File: config.mk
export PLATFORM = ihp-sg13g2
export DESIGN_NAME = alu_multicycle_flat
export DESIGN_NICKNAME = d
export VERILOG_FILES = /design/src/rtl/alu_pkg.sv /design/src/rtl/alu_multicycle_if.sv /design/src/rtl/alu_iter_unit.sv /design/src/rtl/alu_multicycle.sv /design/src/flat_wrapper.sv
export SDC_FILE = /design/constraint.sdc
export NUM_CORES = 1
export LEC_CHECK = 0
export ABC_AREA = 1
export BUFFER_PORTS_ARGS = -buffer_cell sg13g2_buf_2
export CORE_AREA = 18 18 244 247
export CTS_BUF_LIST = sg13g2_buf_2 sg13g2_buf_4 sg13g2_buf_8
export DETAILED_ROUTE_END_ITERATION = 10
export DIE_AREA = 0 0 262 265
export GPL_TIMING_DRIVEN = 1
export PLACE_DENSITY = 0.76
export SETUP_SLACK_MARGIN = 0.5
export SYNTH_ARGS = -nofsm -noshare
export SYNTH_HDL_FRONTEND = slang
export SYNTH_HIERARCHICAL = 1
export SYNTH_SLANG_ARGS = --single-unit
File: constraint.sdc
create_clock -name clock -period 8.7 [get_ports clock]
set_input_delay 0.87 -clock clock [delete_from_list [all_inputs] [get_ports clock]]
set_output_delay 0.87 -clock clock [all_outputs]
set_load 0.005 [all_outputs]
File: src/rtl/alu_pkg.sv
// Shared opcode constants, FSM state encoding and compare helper for alu_multicycle.
// Optional divider build is selected with the ALU_DIV_EN macro.
package alu_pkg;

  localparam logic [3:0] ALU_OP_ADD   = 4'd0;
  localparam logic [3:0] ALU_OP_SUB   = 4'd1;
  localparam logic [3:0] ALU_OP_AND   = 4'd2;
  localparam logic [3:0] ALU_OP_OR    = 4'd3;
  localparam logic [3:0] ALU_OP_XOR   = 4'd4;
  localparam logic [3:0] ALU_OP_SLL   = 4'd5;
  localparam logic [3:0] ALU_OP_SRL   = 4'd6;
  localparam logic [3:0] ALU_OP_SRA   = 4'd7;
  localparam logic [3:0] ALU_OP_SLT   = 4'd8;
  localparam logic [3:0] ALU_OP_SLTU  = 4'd9;
  localparam logic [3:0] ALU_OP_MUL   = 4'd10;
  localparam logic [3:0] ALU_OP_MULHU = 4'd11;
  localparam logic [3:0] ALU_OP_DIVU  = 4'd12;
  localparam logic [3:0] ALU_OP_REMU  = 4'd13;

  typedef enum logic [1:0] {
    ST_IDLE = 2'd0,
    ST_BUSY = 2'd1,
    ST_DONE = 2'd2
  } alu_state_e;

  // Width-independent less-than: borrow of a-b decides unless signs differ.
  function automatic logic less_than(input logic a_msb, input logic b_msb,
                                     input logic borrow, input logic is_signed);
    if (is_signed && (a_msb != b_msb)) begin
      return a_msb;
    end else begin
      return borrow;
    end
  endfunction

endpackage

File: src/rtl/alu_multicycle_if.sv
// Operand/result handshake bundle between execute control and alu_multicycle.
interface alu_multicycle_if #(parameter int WIDTH = 32);

  logic             in_valid;
  logic             in_ready;
  logic [3:0]       opcode;
  logic [WIDTH-1:0] op_0;
  logic [WIDTH-1:0] op_1;
  logic             out_valid;
  logic             out_ready;
  logic [WIDTH-1:0] out;
  logic             ZERO;
  logic             NEGATIVE;
  logic             CARRY;
  logic             OVERFLOW;

  modport master (
    output in_valid, opcode, op_0, op_1, out_ready,
    input  in_ready, out_valid, out, ZERO, NEGATIVE, CARRY, OVERFLOW
  );

  modport slave (
    input  in_valid, opcode, op_0, op_1, out_ready,
    output in_ready, out_valid, out, ZERO, NEGATIVE, CARRY, OVERFLOW
  );

endinterface

File: src/rtl/alu_iter_unit.sv
// Iterative radix-2 shift-add multiplier; restoring unsigned divider when ALU_DIV_EN is defined.
// The first step runs on the start edge, so done rises WIDTH-1 cycles after start.
module alu_iter_unit #(
  parameter int WIDTH = 32
) (
  input  logic             clock,
  input  logic             reset,
  input  logic             start,
  input  logic             div,
  input  logic [WIDTH-1:0] a,
  input  logic [WIDTH-1:0] b,
  output logic             done,
  output logic [WIDTH-1:0] hi,
  output logic [WIDTH-1:0] lo
);

  localparam int CNT_W = $clog2(WIDTH);

  logic [2*WIDTH-1:0] acc_r;
  logic [2*WIDTH-1:0] step_in_s;
  logic [2*WIDTH-1:0] next_acc_s;
  logic [WIDTH-1:0]   opnd_r;
  logic [WIDTH-1:0]   step_opnd_s;
  logic [CNT_W-1:0]   cnt_r;
  logic               active_r;

  // acc holds {partial product, remaining multiplier bits}; add then shift right.
  function automatic logic [2*WIDTH-1:0] mul_step(input logic [2*WIDTH-1:0] acc,
                                                  input logic [WIDTH-1:0] mcand);
    logic [WIDTH:0] sum;
    sum = {1'b0, acc[2*WIDTH-1:WIDTH]} + (acc[0] ? {1'b0, mcand} : {(WIDTH+1){1'b0}});
    return {sum, acc[WIDTH-1:1]};
  endfunction

`ifdef ALU_DIV_EN
  logic div_r;
  logic div_sel_s;

  // acc holds {remainder, dividend/quotient}; a zero divisor yields all-ones and the dividend.
  function automatic logic [2*WIDTH-1:0] div_step(input logic [2*WIDTH-1:0] acc,
                                                  input logic [WIDTH-1:0] dvsr);
    logic [WIDTH:0] shifted;
    logic [WIDTH:0] trial;
    shifted = {acc[2*WIDTH-1:WIDTH], acc[WIDTH-1]};
    trial   = shifted - {1'b0, dvsr};
    if (shifted >= {1'b0, dvsr}) begin
      return {trial[WIDTH-1:0], acc[WIDTH-2:0], 1'b1};
    end else begin
      return {shifted[WIDTH-1:0], acc[WIDTH-2:0], 1'b0};
    end
  endfunction

  // Operation kind is captured on start and held for the rest of the run.
  always_ff @(posedge clock) begin
    if (reset) begin
      div_r <= 1'b0;
    end else if (start) begin
      div_r <= div;
    end else begin
      div_r <= div_r;
    end
  end

  assign div_sel_s = start ? div : div_r;
`else
  logic unused_div_s;
  assign unused_div_s = div;
`endif

  // Select the step inputs: fresh operands on start, running state otherwise.
  always_comb begin
    step_in_s   = acc_r;
    step_opnd_s = opnd_r;
    if (start) begin
      step_in_s   = {{WIDTH{1'b0}}, a};
      step_opnd_s = b;
    end else begin
      step_in_s   = acc_r;
      step_opnd_s = opnd_r;
    end
`ifdef ALU_DIV_EN
    if (div_sel_s) begin
      next_acc_s = div_step(step_in_s, step_opnd_s);
    end else begin
      next_acc_s = mul_step(step_in_s, step_opnd_s);
    end
`else
    next_acc_s = mul_step(step_in_s, step_opnd_s);
`endif
  end

  // Iteration state: WIDTH steps in total, counter walks WIDTH-1 down to 0.
  always_ff @(posedge clock) begin
    if (reset) begin
      acc_r    <= {(2*WIDTH){1'b0}};
      opnd_r   <= {WIDTH{1'b0}};
      cnt_r    <= {CNT_W{1'b0}};
      active_r <= 1'b0;
    end else if (start) begin
      acc_r    <= next_acc_s;
      opnd_r   <= b;
      cnt_r    <= CNT_W'(WIDTH - 1);
      active_r <= 1'b1;
    end else if (active_r && (cnt_r != {CNT_W{1'b0}})) begin
      acc_r    <= next_acc_s;
      cnt_r    <= cnt_r - {{(CNT_W-1){1'b0}}, 1'b1};
    end else begin
      active_r <= 1'b0;
    end
  end

  assign done = active_r & (cnt_r == {CNT_W{1'b0}});
  assign hi   = acc_r[2*WIDTH-1:WIDTH];
  assign lo   = acc_r[WIDTH-1:0];

endmodule

File: src/rtl/alu_multicycle.sv
// Multi-cycle ALU with valid/ready handshakes; result and flags are registered together.
// Define ALU_DIV_EN to enable DIVU/REMU; otherwise opcodes 12/13 are reserved.
module alu_multicycle
  import alu_pkg::*;
#(
  parameter int WIDTH   = 32,
  parameter int SHAMT_W = $clog2(WIDTH)
) (
  input logic               clock,
  input logic               reset,
  alu_multicycle_if.slave   bus
);

  alu_state_e       state_r, next_state_s;
  logic [3:0]       op_r;
  logic             in_ready_r, out_valid_r;
  logic [WIDTH-1:0] out_r;
  logic             zero_r, neg_r, carry_r, ovf_r;

  logic             accept_s, iter_op_s, div_op_s, start_s, load_s;
  logic [WIDTH-1:0] a_s, b_s;
  logic [WIDTH:0]   sum_s, diff_s;
  logic [SHAMT_W-1:0] shamt_s;
  logic [WIDTH-1:0] alu_res_s, iter_res_s, iter_hi_s, iter_lo_s, res_s;
  logic             alu_carry_s, alu_ovf_s, carry_s, ovf_s, iter_done_s;

  assign a_s      = bus.op_0;
  assign b_s      = bus.op_1;
  assign accept_s = bus.in_valid & in_ready_r;
  assign div_op_s = (bus.opcode == ALU_OP_DIVU) | (bus.opcode == ALU_OP_REMU);
`ifdef ALU_DIV_EN
  assign iter_op_s = (bus.opcode == ALU_OP_MUL) | (bus.opcode == ALU_OP_MULHU) | div_op_s;
`else
  assign iter_op_s = (bus.opcode == ALU_OP_MUL) | (bus.opcode == ALU_OP_MULHU);
`endif
  assign iter_res_s = ((op_r == ALU_OP_MULHU) || (op_r == ALU_OP_REMU)) ? iter_hi_s : iter_lo_s;

  // Single-cycle datapath evaluated on the operands presented at accept.
  always_comb begin
    sum_s       = {1'b0, a_s} + {1'b0, b_s};
    diff_s      = {1'b0, a_s} - {1'b0, b_s};
    shamt_s     = b_s[SHAMT_W-1:0];
    alu_res_s   = {WIDTH{1'b0}};
    alu_carry_s = 1'b0;
    alu_ovf_s   = 1'b0;
    case (bus.opcode)
      ALU_OP_ADD: begin
        alu_res_s   = sum_s[WIDTH-1:0];
        alu_carry_s = sum_s[WIDTH];
        alu_ovf_s   = (a_s[WIDTH-1] == b_s[WIDTH-1]) && (sum_s[WIDTH-1] != a_s[WIDTH-1]);
      end
      ALU_OP_SUB: begin
        alu_res_s   = diff_s[WIDTH-1:0];
        alu_carry_s = ~diff_s[WIDTH];
        alu_ovf_s   = (a_s[WIDTH-1] != b_s[WIDTH-1]) && (diff_s[WIDTH-1] != a_s[WIDTH-1]);
      end
      ALU_OP_AND:  alu_res_s = a_s & b_s;
      ALU_OP_OR:   alu_res_s = a_s | b_s;
      ALU_OP_XOR:  alu_res_s = a_s ^ b_s;
      ALU_OP_SLL:  alu_res_s = a_s << shamt_s;
      ALU_OP_SRL:  alu_res_s = a_s >> shamt_s;
      ALU_OP_SRA:  alu_res_s = $signed(a_s) >>> shamt_s;
      ALU_OP_SLT:  alu_res_s = {{(WIDTH-1){1'b0}},
                                less_than(a_s[WIDTH-1], b_s[WIDTH-1], diff_s[WIDTH], 1'b1)};
      ALU_OP_SLTU: alu_res_s = {{(WIDTH-1){1'b0}},
                                less_than(a_s[WIDTH-1], b_s[WIDTH-1], diff_s[WIDTH], 1'b0)};
      default:     alu_res_s = {WIDTH{1'b0}};
    endcase
  end

  // Next-state and load control; DONE never accepts, even with out_ready high.
  always_comb begin
    next_state_s = state_r;
    start_s      = 1'b0;
    load_s       = 1'b0;
    res_s        = alu_res_s;
    carry_s      = alu_carry_s;
    ovf_s        = alu_ovf_s;
    case (state_r)
      ST_IDLE: begin
        if (accept_s) begin
          if (iter_op_s) begin
            next_state_s = ST_BUSY;
            start_s      = 1'b1;
          end else begin
            next_state_s = ST_DONE;
            load_s       = 1'b1;
          end
        end else begin
          next_state_s = ST_IDLE;
        end
      end
      ST_BUSY: begin
        if (iter_done_s) begin
          next_state_s = ST_DONE;
          load_s       = 1'b1;
          res_s        = iter_res_s;
          carry_s      = 1'b0;
          ovf_s        = 1'b0;
        end else begin
          next_state_s = ST_BUSY;
        end
      end
      ST_DONE: begin
        if (bus.out_ready) begin
          next_state_s = ST_IDLE;
        end else begin
          next_state_s = ST_DONE;
        end
      end
      default: next_state_s = ST_IDLE;
    endcase
  end

  // State register with handshake outputs decoded from the next state.
  always_ff @(posedge clock) begin
    if (reset) begin
      state_r     <= ST_IDLE;
      in_ready_r  <= 1'b1;
      out_valid_r <= 1'b0;
    end else begin
      state_r     <= next_state_s;
      in_ready_r  <= (next_state_s == ST_IDLE);
      out_valid_r <= (next_state_s == ST_DONE);
    end
  end

  // Result, flags and latched opcode; flags always describe the loaded result.
  always_ff @(posedge clock) begin
    if (reset) begin
      op_r    <= 4'd0;
      out_r   <= {WIDTH{1'b0}};
      zero_r  <= 1'b1;
      neg_r   <= 1'b0;
      carry_r <= 1'b0;
      ovf_r   <= 1'b0;
    end else begin
      if (accept_s) begin
        op_r <= bus.opcode;
      end else begin
        op_r <= op_r;
      end
      if (load_s) begin
        out_r   <= res_s;
        zero_r  <= (res_s == {WIDTH{1'b0}});
        neg_r   <= res_s[WIDTH-1];
        carry_r <= carry_s;
        ovf_r   <= ovf_s;
      end else begin
        out_r   <= out_r;
      end
    end
  end

  alu_iter_unit #(.WIDTH(WIDTH)) u_iter (
    .clock (clock),
    .reset (reset),
    .start (start_s),
    .div   (div_op_s),
    .a     (a_s),
    .b     (b_s),
    .done  (iter_done_s),
    .hi    (iter_hi_s),
    .lo    (iter_lo_s)
  );

  assign bus.in_ready  = in_ready_r;
  assign bus.out_valid = out_valid_r;
  assign bus.out       = out_r;
  assign bus.ZERO      = zero_r;
  assign bus.NEGATIVE  = neg_r;
  assign bus.CARRY     = carry_r;
  assign bus.OVERFLOW  = ovf_r;

endmodule
File: src/flat_wrapper.sv
// flat-port wrapper written by rule: the top's interface ports become plain ports
module alu_multicycle_flat import alu_pkg::*;
#(
  parameter int WIDTH   = 32,
  parameter int SHAMT_W = $clog2(WIDTH)
)
  (clock, reset, bus_in_valid, bus_opcode, bus_op_0, bus_op_1, bus_out_ready, bus_in_ready, bus_out_valid, bus_out, bus_ZERO, bus_NEGATIVE, bus_CARRY, bus_OVERFLOW);
  alu_multicycle_if #(.WIDTH(WIDTH)) bus_i ();
  input logic clock;
  input logic reset;
  input wire logic [$bits(bus_i.in_valid)-1:0] bus_in_valid;
  input wire logic [$bits(bus_i.opcode)-1:0] bus_opcode;
  input wire logic [$bits(bus_i.op_0)-1:0] bus_op_0;
  input wire logic [$bits(bus_i.op_1)-1:0] bus_op_1;
  input wire logic [$bits(bus_i.out_ready)-1:0] bus_out_ready;
  output wire logic [$bits(bus_i.in_ready)-1:0] bus_in_ready;
  output wire logic [$bits(bus_i.out_valid)-1:0] bus_out_valid;
  output wire logic [$bits(bus_i.out)-1:0] bus_out;
  output wire logic [$bits(bus_i.ZERO)-1:0] bus_ZERO;
  output wire logic [$bits(bus_i.NEGATIVE)-1:0] bus_NEGATIVE;
  output wire logic [$bits(bus_i.CARRY)-1:0] bus_CARRY;
  output wire logic [$bits(bus_i.OVERFLOW)-1:0] bus_OVERFLOW;
  assign bus_i.in_valid = bus_in_valid;
  assign bus_i.opcode = bus_opcode;
  assign bus_i.op_0 = bus_op_0;
  assign bus_i.op_1 = bus_op_1;
  assign bus_i.out_ready = bus_out_ready;
  assign bus_in_ready = bus_i.in_ready;
  assign bus_out_valid = bus_i.out_valid;
  assign bus_out = bus_i.out;
  assign bus_ZERO = bus_i.ZERO;
  assign bus_NEGATIVE = bus_i.NEGATIVE;
  assign bus_CARRY = bus_i.CARRY;
  assign bus_OVERFLOW = bus_i.OVERFLOW;
  alu_multicycle #(.WIDTH(WIDTH), .SHAMT_W(SHAMT_W)) u_core (.clock(clock), .reset(reset), .bus(bus_i));
endmodule
-- Word-level counts from Yosys, hierarchy flattened
Cells that the tools add are included.
- divide/modulo/power cells: 0
- eq/ne operators: 21
- add/subtract/negate cells: 4
- bitwise logic cells: 7
- shift-type cells: 3
- magnitude comparators: 0
- $mul: 0
- muxes and demuxes: 32
- reduce and logical (&&, ||, !) cells: 11
- operators by type and width (operator ; number):
    $pmux W32 S10 ; 1
    $mux W64 ; 3
    $mux W32 ; 5
    $add A32 B32 Y33 ; 2
    $sub A32 B32 Y33 ; 1
    $and A32 B32 Y32 ; 1
    $logic_not A32 Y1 ; 1
    $or A32 B32 Y32 ; 1
    $shl A32 B5 Y32 ; 1
    $shr A32 B5 Y32 ; 1
    $sshr A32 B5 Y32 ; 1
    $xor A32 B32 Y32 ; 1
    $eq A4 B4 Y1 const B ; 6
    $eq A4 B3 Y1 const B ; 4
    $mux W1 ; 13
    $mux W5 ; 2
    $eq A4 B2 Y1 const B ; 2
    $mux W2 ; 4
    $pmux W1 S2 ; 3
    $pmux W2 S3 ; 1
    $logic_not A5 Y1 ; 1
    $reduce_bool A5 Y1 ; 1
    $sub A5 B1 Y5 const B ; 1
    $eq A2 B2 Y1 const B ; 2
    13 further kinds ; 19
- output and inout bits: 38
- word-level logic and storage cells: 91
- bits of input ports: 72
- memories: 0
- register bits after elaboration: 146
- latch bits: 0
- ROM bits: 0
- memory bits (writable): 0

-- Depth between registers and ports, before layout
- depth after elaboration: 10
- depth in mapped cells: 57
- mapped depth without buffers: 56

-- By module
The synthesis kept the hierarchy.
- modules (own cells, without submodules) (module ; sequential area each (um^2) ; area each (um^2) ; instances ; cells each):
    alu_multicycle ; 2057.5 ; 16702.3 ; 1 ; 1715
    alu_iter_unit ; 4996.9 ; 10993.3 ; 1 ; 737

-- Least setup slack after synthesis
OpenSTA, ideal clock, no wires.
- path kind: input -> register
- from: input port bus_op_0[1]
- to: register u_core.zero_r, in the netlist u_core/bus.ZERO
- stages: 41
- arrival: 3680 ps
- slack: 4903 ps
- library setup time: 117 ps
- path buffers: 1
- required time: 8583 ps
- cell sequence: buf_8 > xor2_1 > nand2_2 > o21ai_1 > o21ai_1 > a21oi_2 > o21ai_1 > a21oi_2 > inv_4 > a21oi_2 > a21oi_2 > nor2_2 > nor2_2 > a21oi_2 > nand2_2 > nand2b_2 > nand3_1 > nand2b_2 > [5 not listed] > nand2_2 > nand3_1 > a21oi_1 > nand3_1 > nand2_2 > nand2_1 > nand2_1 > nand2_1 > nand2_2 > nand2_1 > nand2_1 > xnor2_1 > a21oi_1 > nand2_1 > nand2_2 > nor2b_1 > nand3_1 > nand2_2
- longest elaborated chain between the ends: 6
- elaborated cells between the ends (all ways): 13
- classes of those cells: add/sub: 2; shift: 3; mux: 4; bitwise: 3; reduce/logical: 1
- ends and longest elaborated chain (item ; RTL line ; source):
    from (decl) ; flat_wrapper.sv:13 ; input wire logic [$bits(bus_i.op_0)-1:0] bus_op_0;
    $sub A32 B32 Y33 ; alu_multicycle.sv:41 ; diff_s = {1'b0, a_s} - {1'b0, b_s};
    $mux W1 ; alu_pkg.sv:29 ; if (is_signed && (a_msb != b_msb)) begin
    $pmux W32 S10 * ; alu_multicycle.sv:46 ; case (bus.opcode)
    $mux W32 ; alu_multicycle.sv:94 ; if (iter_done_s) begin
    $mux W32 * ; alu_multicycle.sv:79 ; case (state_r)
    $logic_not A32 Y1 * ; alu_multicycle.sv:145 ; zero_r <= (res_s == {WIDTH{1'b0}});
    to (signal assigned) ; alu_multicycle.sv:145 ;
    to (decl) ; alu_multicycle.sv:18 ; logic zero_r, neg_r, carry_r, ovf_r;
Every way passes the cells marked *; elsewhere a longest branch is shown, timed or not.
A chain may end at the register's enable or synchronous reset.

-- Worst setup path in the final report
- from: input port bus_op_1[0]
- to: register u_core.zero_r, in the netlist u_core/bus.ZERO
- longest elaborated chain between the ends: 6
- elaborated cells between the ends (all ways): 13
- classes of those cells: add/sub: 2; shift: 3; mux: 4; bitwise: 3; reduce/logical: 1
- ends and longest elaborated chain (item ; RTL line ; source):
    from (decl) ; flat_wrapper.sv:14 ; input wire logic [$bits(bus_i.op_1)-1:0] bus_op_1;
    $sub A32 B32 Y33 ; alu_multicycle.sv:41 ;
    $mux W1 ; alu_pkg.sv:29 ;
    $pmux W32 S10 * ; alu_multicycle.sv:46 ;
    $mux W32 ; alu_multicycle.sv:94 ;
    $mux W32 * ; alu_multicycle.sv:79 ;
    $logic_not A32 Y1 * ; alu_multicycle.sv:145 ;
Marked as above.

==> results.ini <==
[power_and_ir_drop]
p_sw_frac = 0.2545
p_int_w = 0.001477
power.density_nw_per_um2 = 64.86
power.total_w = 0.001983
share_seq_of_total_power = 0.479
comb_power_share = 0.187
p_sw_w = 0.0005047
clockPowerShare = 0.334
p_leak_nw = 1406
ir_drop_mv = 1.744

[placement]
placed_cells = 2710
place_hpwl_um = 65970
place.gp.congestion = 0.6907
io_buffer_count = 109

[setup_path]
worst-setup-path-type = in -> reg
r2r_start = u_core/bus.in_ready
r2r-end = u_core/u_iter/acc_r[62]
cp_slowest_cell = buf_1
cp_max_fo = 8
r2r.worst_path.cells = 38
max_stage_delay_ns = 0.19
crit_arrival_ns = 4.73
cp_data_required_time_ns = 8.89
end_kind = register
start_kind = input port
r2r_slack_ns = 4.72
crit_path_frequent_cell = nand3_1

[global_routing]
grt_pass1_vias = 16850
grt_usage = 0.1473
grt_overflow = 0
grt_pass1_wl_um = 117800
antenna_found_initial = 0
grt_max_degree = 17

[floorplanning]
io_pins = 110
rows = 60
fp.dieArea_um2 = 69430
tap_cells = 0
die_width_um = 262
initial_core_util = 0.5412
core_um2 = 51170
die_y_um = 265

[clocking]
cts_resized = 0
h-tree-depth = 5
ctsLongestPathBuffers = 3
clk_pin_slew_ns = 0.03
cts_setup_buffers = 0
clk_latency_ns = 0.31
numCtsBuffers = 49
root_buffer = buf_8
cts_tree = built
postCtsHoldBufs = 0
clock-sinks = 144

[synthesis]
yosysWarnings = 5
synthCells = 2451
synth_area_um2 = 27690
synth.avg_cell_area_um2 = 11.30

[timing]
fin_crit_ns = 4.535
rsz0062_at_grt = no
relSlewSlack = 0.8221
finalSetupViolCount = 0
drv_fanout = 1
slew_violations = 0
fmax_ghz = 0.2205
tightest_slew_ns = 0.4462
final-hold-violation-count = 0
setup_tns_ns = 0
fin_skew_ns = 0.01168
fin_crit_sh = 0.5213

[drt]
routed_wl_um = 79080
avgViaCountPerCell = 6.557
drt-metal2-wl_um = 36040
highest_layer = Metal5
num_vias = 18200
detail_route.first_pass.iterations = 5
drc = 0
drt.antenna.violating_nets = 0
wl_per_cell_um = 28.50
metal4_length_um = 9004
metal3_length_um = 33750
drt-initial-drc-count = 1817

[worst_hold_path]
min_path_type = reg -> reg
min_from = u_core/op_r[0]
holdPathStages = 2
hold_end = u_core/op_r[0]

[finish]
nets = 2833
layout-drive-gt1-share = 0.1103
finish.utilization = 0.5976
n_antenna_cell = 0
syn_to_final_growth_pct = 10.43
final_cells = 2775

[status]
status = finished with violations
violations = max-fanout violations

[job]
cap_violations = 0

-- worst max path at each step --
| stage | from | end | slack, ns | cells past startpoint |
|---|---|---|---|---|
| after floorplan | bus_op_0[1] | u_core/bus.ZERO | 4.90 | 41 |
| after global placement | bus_op_1[0] | u_core/bus.ZERO | 4.18 | 34 |
| after detailed placement | bus_op_1[0] | u_core/bus.ZERO | 4.03 | 34 |
| after CTS | bus_op_1[0] | u_core/bus.ZERO | 4.32 | 34 |
| after global routing | bus_op_1[0] | u_core/bus.ZERO | 3.77 | 43 |
| final | bus_op_1[0] | u_core/bus.ZERO | 4.16 | 43 |
-- area by class of cell --
class / instances / area [um^2]
Clock inverter: 16 / 87.09
Fill cell: 2977 / 20590
Sequential cell: 144 / 7054
Multi-Input combinational cell: 1854 / 17360
Inverter: 274 / 1542
Tie cell: 144 / 1045
Timing Repair Buffer: 294 / 2332
Clock buffer: 49 / 1156
-- state kept, by name, summed over array words and instances (netlist names) --
register	cells
u_core/bus.in_ready	1
u_core/u_iter/opnd_r	32
u_core/state_r	1
u_core/u_iter/active_r	1
u_core/bus.out_valid	1
u_core/u_iter/acc_r	64
u_core/bus.OVERFLOW	1
u_core/u_iter/cnt_r	5
u_core/bus.CARRY	1
u_core/bus.ZERO	1
u_core/bus.out	32
u_core/op_r	4
-- critical path, delay by kind of cell --
family / cells / cell delay (ns)
simple gates: 28 / 2.33
compound gates: 10 / 1.06
buf+inv: 5 / 0.45
-- per-stage QoR --
step / setup WS [ns] / cell area, um^2 / hold WS (ns)
finish: 4.165 / 30580 / 0.2980
detailed placement: 4.026 / 29340 / 0.2932
floorplan: 4.903 / 28720 / 0.2689
global placement: 4.185 / 29340 / 0.2832
CTS: 4.318 / 30580 / 0.3022
global route: 3.770 / 30580 / 0.3187
-- power by group through the flow --
stage	registers, W	logic [W]	clock network, W
6_report	0.000950	0.000371	0.000662
5_1_grt	0.000952	0.000404	0.000693
4_1_cts	0.000950	0.000360	0.000659
3_5_place_dp	0.000957	0.000358	0
3_3_place_gp	0.000957	0.000352	0
2_1_floorplan	0.000954	0.000249	0
-- cells in the final DEF (no fill, tap or decap), types with 8 or more instances in the layout --
master and count:
dfrbpq_1 144, o21ai_1 250, nand2_1 363, nand2b_1 63, nor2_2 11, nor3_1 45
a22oi_1 79, buf_1 185, buf_2 109, xnor2_1 28, and2_1 40, nor2b_1 52
nand2_2 111, buf_8 49, mux2_1 62, nor2_1 183, a21oi_1 312, nand4_1 20
xor2_1 17, a21oi_2 8, tiehi 144, a221oi_1 29, nand3_1 146, a21o_1 16
inv_2 9, inv_1 276
-- metal layers --
metal,up-vias,track usage
Metal5,-,0
Metal1,8752,-
Metal2,8225,0.3591
Metal3,1182,0.2260
Metal4,38,0.02150
(Power assumes the default switching activity.)
